===== config.mk =====
export PLATFORM = ihp-sg13g2
export DESIGN_NAME = stage_writeback_vec
export DESIGN_NICKNAME = d
export VERILOG_FILES = /design/src/rtl/asip_wb_pkg.sv /design/src/rtl/stage_writeback_vec_lane_extender.sv /design/src/rtl/stage_writeback_vec.sv
export SDC_FILE = /design/constraint.sdc
export NUM_CORES = 1
export LEC_CHECK = 0
export ABC_AREA = 1
export BUFFER_PORTS_ARGS = -buffer_cell sg13g2_buf_4
export CORE_MARGIN = 18
export CORE_UTILIZATION = 55
export DETAILED_ROUTE_END_ITERATION = 7
export MAX_ROUTING_LAYER = Metal4
export PLACE_DENSITY = 0.91
export SYNTH_ARGS = -nofsm -noshare
export SYNTH_HDL_FRONTEND = slang
export SYNTH_HIERARCHICAL = 1
export SYNTH_SLANG_ARGS = --single-unit
export TNS_END_PERCENT = 50

===== constraint.sdc =====
create_clock -name clk -period 3.2 [get_ports clk]
set_clock_uncertainty 0.1 [all_clocks]
set_input_delay 0.48 -clock clk [delete_from_list [all_inputs] [get_ports clk]]
set_output_delay 0.48 -clock clk [all_outputs]
set_load 0.005 [all_outputs]

===== src/rtl/asip_wb_pkg.sv =====
// Shared types for the vector ASIP memory/writeback stage.
package asip_wb_pkg;

  typedef enum logic [1:0] {
    WB_MEM   = 2'd0,
    WB_ALU   = 2'd1,
    WB_IMM   = 2'd2,
    WB_LANE0 = 2'd3
  } wb_sel_e;

  typedef enum logic [1:0] {
    IDLE = 2'd0,
    REQ  = 2'd1,
    WAIT = 2'd2
  } wb_state_e;

endpackage


===== src/rtl/stage_writeback_vec_lane_extender.sv =====
// Widens one memory lane to register width, sign- or zero-extending.
module lane_extender #(
  parameter int MEM_W  = 8,
  parameter int DATA_W = 16
) (
  input  logic                     sign_ext,
  input  logic signed [MEM_W-1:0]  din,
  output logic signed [DATA_W-1:0] dout
);

  generate
    if (MEM_W == DATA_W) begin : g_pass
      logic unused_sign;
      assign unused_sign = sign_ext;
      assign dout = din;
    end else begin : g_ext
      always_comb dout = sign_ext ? DATA_W'(din) : DATA_W'($unsigned(din));
    end
  endgenerate

endmodule


===== src/rtl/stage_writeback_vec.sv =====
// Memory/writeback stage: issues vector loads/stores over req/gnt/rvalid and drives the RF write port.
module stage_writeback_vec
  import asip_wb_pkg::*;
#(
  parameter int VEC_SIZE = 4,
  parameter int DATA_W   = 16,
  parameter int MEM_W    = 8,
  parameter int ADDR_W   = 16,
  parameter int RIDX_W   = 4
) (
  input  logic                         clk,
  input  logic                         reset,
  input  logic                         in_valid,
  output logic                         in_ready,
  input  logic                         mem_rd,
  input  logic                         mem_wr,
  input  logic [1:0]                   wb_sel,
  input  logic                         reg_we,
  input  logic                         sign_ext,
  input  logic [VEC_SIZE-1:0]          lane_mask,
  input  logic [RIDX_W-1:0]            rd_idx,
  input  logic [DATA_W-1:0]            imm,
  input  logic [VEC_SIZE*DATA_W-1:0]   alu_result,
  input  logic [VEC_SIZE*DATA_W-1:0]   alu_op1,
  input  logic [VEC_SIZE*DATA_W-1:0]   alu_op2,
  output logic                         mem_req,
  output logic                         mem_we,
  output logic [ADDR_W-1:0]            mem_addr,
  output logic [VEC_SIZE*MEM_W-1:0]    mem_wdata,
  output logic [VEC_SIZE-1:0]          mem_be,
  input  logic                         mem_gnt,
  input  logic                         mem_rvalid,
  input  logic [VEC_SIZE*MEM_W-1:0]    mem_rdata,
  output logic                         wb_valid,
  output logic [VEC_SIZE-1:0]          wb_we,
  output logic [RIDX_W-1:0]            wb_idx,
  output logic [VEC_SIZE*DATA_W-1:0]   wb_data
);

  localparam int LW = VEC_SIZE * DATA_W;
  localparam int MW = VEC_SIZE * MEM_W;

  wb_state_e             state, state_nxt;
  logic                  xfer, mem_op;
  logic [MW-1:0]         wdata_in;
  logic [LW-1:0]         ext_data;
  logic                  unused_bits;

  wb_sel_e               sel_p1;
  logic                  we_p1, sign_p1;
  logic [VEC_SIZE-1:0]   mask_p1;
  logic [RIDX_W-1:0]     idx_p1;
  logic [DATA_W-1:0]     imm_p1;
  logic [LW-1:0]         alu_p1;

  assign xfer   = in_valid & in_ready;
  assign mem_op = mem_rd | mem_wr;
  assign unused_bits = ^{alu_op1, alu_op2};

  function automatic logic [LW-1:0] sel_wb(input wb_sel_e sel, input logic [LW-1:0] memv,
                                           input logic [LW-1:0] alu, input logic [DATA_W-1:0] immv);
    logic [LW-1:0] r;
    case (sel)
      WB_MEM:   r = memv;
      WB_ALU:   r = alu;
      WB_IMM:   r = {VEC_SIZE{immv}};
      WB_LANE0: r = {VEC_SIZE{alu[DATA_W-1:0]}};
      default:  r = '0;
    endcase
    return r;
  endfunction

  for (genvar g = 0; g < VEC_SIZE; g++) begin : g_lane
    assign wdata_in[g*MEM_W +: MEM_W] = alu_op1[g*DATA_W +: MEM_W];
    lane_extender #(.MEM_W(MEM_W), .DATA_W(DATA_W)) u_ext (
      .sign_ext (sign_p1),
      .din      (mem_rdata[g*MEM_W +: MEM_W]),
      .dout     (ext_data[g*DATA_W +: DATA_W])
    );
  end

  always_ff @(posedge clk or negedge reset) begin
    if (!reset) state <= IDLE;
    else        state <= state_nxt;
  end

  always_comb begin
    state_nxt = state;
    case (state)
      IDLE:    if (xfer && mem_op) state_nxt = REQ;
      REQ:     if (mem_gnt)        state_nxt = mem_we ? IDLE : WAIT;
      WAIT:    if (mem_rvalid)     state_nxt = IDLE;
      default:                     state_nxt = IDLE;
    endcase
  end

  always_comb begin
    in_ready = (state == IDLE);
  end

  // p1: request fields and the captured instruction; writeback beat registered from p1 or directly from EX
  always_ff @(posedge clk or negedge reset) begin
    if (!reset) begin
      mem_req   <= 1'b0;
      mem_we    <= 1'b0;
      mem_addr  <= '0;
      mem_wdata <= '0;
      mem_be    <= '0;
      wb_valid  <= 1'b0;
      wb_we     <= '0;
      wb_idx    <= '0;
      wb_data   <= '0;
      sel_p1    <= WB_MEM;
      we_p1     <= 1'b0;
      sign_p1   <= 1'b0;
      mask_p1   <= '0;
      idx_p1    <= '0;
      imm_p1    <= '0;
      alu_p1    <= '0;
    end else begin
      wb_valid <= 1'b0;
      wb_we    <= '0;
      case (state)
        IDLE: if (xfer) begin
          if (mem_op) begin
            mem_req   <= 1'b1;
            mem_we    <= mem_wr;
            mem_addr  <= mem_wr ? alu_op2[ADDR_W-1:0] : imm[ADDR_W-1:0];
            mem_wdata <= wdata_in;
            mem_be    <= lane_mask;
            sel_p1    <= wb_sel_e'(wb_sel);
            we_p1     <= reg_we;
            sign_p1   <= sign_ext;
            mask_p1   <= lane_mask;
            idx_p1    <= rd_idx;
            imm_p1    <= imm;
            alu_p1    <= alu_result;
          end else begin
            wb_valid <= 1'b1;
            wb_we    <= reg_we ? lane_mask : '0;
            wb_idx   <= rd_idx;
            wb_data  <= sel_wb(wb_sel_e'(wb_sel), '0, alu_result, imm);
          end
        end
        REQ: if (mem_gnt) begin
          mem_req <= 1'b0;
          if (mem_we) begin
            wb_valid <= 1'b1;
            wb_idx   <= idx_p1;
            wb_data  <= sel_wb(sel_p1, '0, alu_p1, imm_p1);
          end
        end
        WAIT: if (mem_rvalid) begin
          wb_valid <= 1'b1;
          wb_we    <= we_p1 ? mask_p1 : '0;
          wb_idx   <= idx_p1;
          wb_data  <= sel_wb(sel_p1, ext_data, alu_p1, imm_p1);
        end
        default: ;
      endcase
    end
  end

endmodule


==> metrics.txt, run 1 <==
post-DP HPWL=45.3 mm; well tap count=0; final hold violation count=0; nets=2,026; Slew Limit Fails=0; status=finished clean; Hold Path Stages=2; Routed WL=55.2 mm; CTS resizes=0; actual slew at the worst max-slew pin=416 ps; FF-to-FF Start=state[0]; Detailed Routing Iterations Pass 1=5; syn avg cell area=15.5 µm²; cell count after synthesis=1,419; Crit. Startpoint=state[0]; Synth Flop Type=dfrbpq_1; Hold WS=194 ps; Synth cell types=25; Reg2Reg Setup Slack=1150 ps; Worst EP arrival=2130 ps; H-Tree Depth=2; TritonCTS sink count=217; routability cong.=0.779; Seq/Total Area, Yosys=0.484; ant diodes=0; pwr dens=466 nW/µm²; critical path class=flop to flop; RR Endpoint=wb_data[57]; Synth Cell Area=22,000 µm²; Die Wd=236 µm; Hold Path Sink=wb_data[1]; Worst-Skew Late Latency=300 ps; FF-to-FF path depth=10; CP required=3280 ps; RSZ-0062 raised after global routing=no; initial antenna violation count=0; CTS Buf Count=33; Initial DRC Count=975; Slew HR=0.834; final setup fails=0; CP Capture Type=flop; core footprint=39,200 µm²; Min-Delay Path Class=flop to flop; fill count=1,757; Net Switching=3680 µW; Fin Setup TNS=0 ps; fin util=0.694; f_max=0.488 GHz; sw frac=0.291; die height=236 µm; Port Buffers=306; min-delay src=wb_data[1]; Initial Util=0.561; routed wire length on Metal4=3.47 mm; Top Layer Used=Metal4; Max-Cap Viols=0; logic gate share of total power=0.351; Clk pin slew, worst setup/hold paths=30 ps; GRT overflow=0; GRT Total Usage=0.177; Synth top area share=0.484; worst-case clock buffer depth=3; clock share of power=0.174; global-route wire length before repair=81.8 mm; wire per inst=31.2 µm; number of synthesized register bits=217; VDD IR max=9960 µV; TritonCTS clock tree=done; Clk Tree Root Cell=buf_8; max-fanout violation count=0; Ports=387; die footprint=55,600 µm²; final worst-path cycle share=0.641; Reg power frac=0.475; commonest cells in the netlist=nand2_1, dfrbpq_1, nand3_1, nor2_1, mux2_1; fraction of layout cells with a size suffix above 1=0.225; # DRC=0; most common cell in the netlist=nand2_1; Detail Route Antenna Nets=0; YS warnings=7; dominant cell type by area after synthesis=dfrbpq_1; Post-Syn Nets=1,678; leading post-synthesis cells by cell area=dfrbpq_1, nand2_1, nand3_1; critical-path maximum fanout=8; Lkg Pwr=0.982 µW; Final min period=2050 ps; CTS Hold Buffers Added=0; Internal=8970 µW; Rows=52; DR vias/cell=6.29; CP startpoint kind=flop; routed via count=11.1k; Metal3 Wirelength=23.8 mm; Syn-to-layout area delta=23.8%; vias in the first global route=10.9k; number of setup buffers added after CTS=0; largest net degree at the start of global routing=9; Metal2 wire length=27.9 mm
[worst max-delay path: stages (launching register included)]
cell	delay, ps
dfrbpq_1	250
buf_1	160
nor2_2	140
nand2_2	210
nor2_2	280
buf_1	240
buf_1	250
nand2_2	90
nand2_1	60
nand3_1	110
nand2_1	50
[placed cells by master, fill, tap and decap left out]
cell	instances
inv_1	42
mux2_1	98
buf_8	5
inv_2	9
nand2b_1	4
inv_4	3
nand2_1	398
o21ai_1	35
nor2b_1	24
dfrbpq_1	217
buf_16	29
nor2_1	107
nand4_1	27
buf_4	306
buf_2	2
nor2_2	5
xor2_1	1
nor3_2	2
xnor2_1	1
a22oi_1	10
a21oi_1	37
buf_1	156
nor3_1	6
nand2_2	37
nand3_1	206
[worst max path at each step]
stage	endpoint	slack, ps	cells past startpoint
2_1_floorplan	wb_data[31]	1870	9
3_3_place_gp	mem_wdata[14]	1120	9
3_5_place_dp	mem_wdata[18]	1060	9
4_1_cts	wb_data[56]	1200	10
5_1_grt	wb_data[63]	1010	10
6_report	wb_data[57]	1150	10
[metrics by stage]
| stage | setup WS [ps] | power, µW | std cells | instance area [µm²] |
|---|---|---|---|---|
| 4_1_cts | 1200 | 12600 | 1767 | 27200 |
| 2_1_floorplan | 1870 | 8700 | 1419 | 22000 |
| 5_1_grt | 1010 | 13300 | 1767 | 27200 |
| 6_report | 1150 | 12700 | 1767 | 27200 |
| 3_3_place_gp | 1120 | 10200 | 1732 | 25700 |
| 3_5_place_dp | 1060 | 10400 | 1732 | 25700 |
[routing by layer]
layer | global-route usage | vias to the layer above
Metal5 | - | -
Metal4 | 0.00572 | 0
Metal3 | 0.194 | 559
Metal2 | 0.325 | 5084
Metal1 | - | 5464
[sequential cells by signal (all words and copies together) (netlist names), 2 cells and up]
name	cells
mask_p1	4
idx_p1	4
mem_wdata	32
wb_idx	4
state	2
mem_addr	16
wb_data	64
imm_p1	16
alu_p1	64
wb_we	4
sel_p1	2
[cells by family (layout without fill, tap and decap cells)]
family,Yosys count,count (layout),share of synthesized area
AOI/OAI and AO/OA,82,82,0.0347
and+or+nand+nor,816,816,0.302
DFF,217,217,0.484
xor gates and xnor gates,2,2,0.00132
muxes,98,98,0.0810
buffers and inverters,204,552,0.0969
[power groups by stage]
stage | sequential (µW) | combinational (µW) | clock [µW]
2_1_floorplan | 5840 | 2850 | 0
3_3_place_gp | 5980 | 4190 | 0
3_5_place_dp | 6020 | 4370 | 0
4_1_cts | 6000 | 4410 | 2200
5_1_grt | 6090 | 4870 | 2300
6_report | 6010 | 4440 | 2200
[final cells by class]
cell class	instances	area, µm²	area share
repair buffers	464	5590	0.206
clock buffers	34	1430	0.0527
multi-input cells	998	9200	0.338
flip-flops and latches	217	10600	0.391
clock inverters	1	5.44	0.000200
inverters	53	321	0.0118
(Power assumes the default switching activity.)
==> run 2: changes to the inputs <==
--- a/config.mk
+++ b/config.mk
@@ -5,13 +5,13 @@
 export SDC_FILE = /design/constraint.sdc
 export NUM_CORES = 1
 export LEC_CHECK = 0
-export ABC_AREA = 1
+export ABC_AREA = 0
 export BUFFER_PORTS_ARGS = -buffer_cell sg13g2_buf_4
 export CORE_MARGIN = 18
-export CORE_UTILIZATION = 55
+export CORE_UTILIZATION = 52
 export DETAILED_ROUTE_END_ITERATION = 7
 export MAX_ROUTING_LAYER = Metal4
-export PLACE_DENSITY = 0.91
+export PLACE_DENSITY = 0.88
 export SYNTH_ARGS = -nofsm -noshare
 export SYNTH_HDL_FRONTEND = slang
 export SYNTH_HIERARCHICAL = 1
==> constraint.sdc (replaced) <==
create_clock -name clk -period 2 [get_ports clk]
set_clock_uncertainty 0.1 [all_clocks]
set_input_delay 0.3 -clock clk [delete_from_list [all_inputs] [get_ports clk]]
set_output_delay 0.3 -clock clk [all_outputs]
set_load 0.005 [all_outputs]
==> metrics.txt, run 2 <==
fin util=0.686 (-0.00784); core footprint=37,600 µm² (-4.1%); CTS Buf Count=33 (unchanged); Port Buffers=306 (unchanged); DR vias/cell=6.97 (+11%); Slew HR=0.788 (-0.0464); Clk Tree Root Cell=buf_8; CP required=2060 ps (-1220 ps); worst-case clock buffer depth=3 (unchanged); Detailed Routing Iterations Pass 1=5 (unchanged); GRT overflow=0 (unchanged); critical path class=flop to flop; CP startpoint kind=flop; Die Wd=231 µm (-1.9%); Hold WS=69.0 ps (-125 ps); TritonCTS sink count=217 (unchanged); Slew Limit Fails=0 (unchanged); Syn-to-layout area delta=29.9%; post-DP HPWL=41.8 mm (-7.7%); die footprint=53,500 µm² (-3.7%); most frequent cells in the layout=buf_4, dfrbpq_1, mux2_1, buf_1, a221oi_1; # DRC=0 (unchanged); well tap count=0 (unchanged); pwr dens=771 nW/µm² (+66%); slowest library cell on the worst path=nand2_1; routability cong.=0.715 (-8.1%); nets=1,601 (-21%); VDD IR max=9390 µV (-5.8%); vias in the first global route=9,595 (-12%); H-Tree Depth=2 (unchanged); wire per inst=39.1 µm (+25%); Synth Flop Type=dfrbpq_1; Synth cell types=27 (+8.0%); largest net degree at the start of global routing=9 (unchanged); Seq/Total Area, Yosys=0.536 (+0.0514); syn avg cell area=20.3 µm² (+31%); Initial DRC Count=706 (-28%); Final min period=1880 ps (-171 ps); status=finished clean; Initial Util=0.528 (-0.0324); Max stage delay on crit path=250 ps (-30 ps); Routed WL=52.4 mm (-4.9%); cell count after synthesis=976 (-31%); YS warnings=7 (unchanged); fill count=1,593 (-9.3%); Rows=51 (-1.9%); Worst EP arrival=1940 ps (-190 ps); Min-Delay Path Class=input port to flop; Post-Syn Nets=1,235 (-26%); leading post-synthesis cells by cell area=dfrbpq_1, mux2_1, a221oi_1; Detail Route Antenna Nets=0 (unchanged); most common cell in the netlist=dfrbpq_1; top flop regs=alu_p1 (64), wb_data (64), mem_wdata (32); Fin Setup TNS=0 ps (unchanged); CTS Hold Buffers Added=0 (unchanged); GRT Total Usage=0.175 (-0.00180); number of synthesized register bits=217 (unchanged); RSZ-0062 raised after global routing=no; routed via count=9,360 (-16%); fraction of layout cells with a size suffix above 1=0.276 (+0.0505); Max-Cap Viols=0 (unchanged); final hold violation count=0 (unchanged); global-route wire length before repair=77.4 mm (-5.4%); commonest cells in the netlist=dfrbpq_1, mux2_1, a221oi_1, nand2b_1, buf_1; Ports=387 (unchanged); CP Capture Type=flop; CTS resizes=0 (unchanged); final setup fails=0 (unchanged); number of setup buffers added after CTS=0 (unchanged); Reg2Reg Setup Slack=120 ps (-1030 ps); Worst-Skew Late Latency=300 ps (about the same); initial antenna violation count=0 (unchanged); ant diodes=0 (unchanged); final worst-path cycle share=0.940 (+0.299); Crit path top cell by count=buf_1; CP cell instances=buf_1 -> nand3b_1 -> a21oi_1 -> nand2_1 -> inv_1 -> buf_8 -> buf_1 -> buf_1 -> nand2b_1 -> o21ai_1; f_max=0.532 GHz (+9.1%); Synth top area share=0.536 (+0.0514); dominant cell type by area after synthesis=dfrbpq_1; actual slew at the worst max-slew pin=533 ps (+116 ps); Lkg Pwr=0.986 µW (+0.43%); Clk pin slew, worst setup/hold paths=30 ps (about the same); max-fanout violation count=0 (unchanged); TritonCTS clock tree=done; Synth Cell Area=19,800 µm² (-9.6%); critical-path maximum fanout=8 (unchanged); commonest non-fill, non-tap cell in the layout=buf_4; die height=231 µm (-1.9%)
==> run 2: cell count changes in the layout (fill, tap and decap cells not counted), sizes merged, moves of 48 or more <==
cell    delta
nand3    -196
nor2     -109
mux2      +79
nand2b    +92
a221oi   +116
nand2    -407
inv       -48
==> run 2: cell type report <==
| class | count | area (µm²) | area share |
|---|---|---|---|
| Sequential cell | 217 | 10600 | 0.412 |
| Multi-Input combinational cell | 607 | 7860 | 0.305 |
| Timing Repair Buffer | 478 | 5830 | 0.226 |
| Clock buffer | 34 | 1430 | 0.0556 |
| Inverter | 5 | 27.2 | 0.00106 |
| Clock inverter | 1 | 5.44 | 0.000211 |
==> run 2: critical path: cells and delay by family, from the launching register on <==
kind	cells	cell delay (ps)
simple gates	3	500
flops	1	190
compound gates	2	220
buf+inv	5	720
==> run 2: logic make-up after synthesis <==
kind of cell	synth area share
AOI/OAI and AO/OA	0.156
xor gates and xnor gates	0.00146
buffers and inverters	0.0685
DFF	0.536
muxes	0.162
and+or+nand+nor	0.0766
==> run 2: final timing paths <==
check                                   from            end  cells after the start
worst max-delay path                state[1]    wb_data[62]                     10
worst min-delay path                 mem_gnt       state[0]                      2
worst max register to register      state[1]    wb_data[62]                     10
worst min register to register  mem_addr[14]   mem_addr[14]                      2
max in group asynchronous              reset    wb_data[58]                      4
min in group asynchronous              reset  mem_wdata[30]                      2
==> run 2: metal layers <==
layer / vias up / share of wire / wire length [µm] / track usage
Metal5: - / 0 / 0 / -
Metal4: 0 / 0.058 / 3040 / 0.00827
Metal3: 392 / 0.43 / 22500 / 0.188
Metal2: 4491 / 0.51 / 26900 / 0.324
Metal1: 4477 / - / - / -
==> run 2: where the power goes <==
part           switching (µW)  internal, µW
logic                    2990          3690
registers                 904          8770
clock network            1240          2280
==> run 2: per-stage QoR <==
stage                     power, µW  area (µm²)  setup slack [ps]  cells
final                         19900       25800               121   1342
after global routing          20700       25800              16.4   1342
after CTS                     19800       25800               165   1342
after detailed placement      16300       24300               206   1307
after global placement        16000       24300               274   1305
after floorplan               13200       19800               747    976
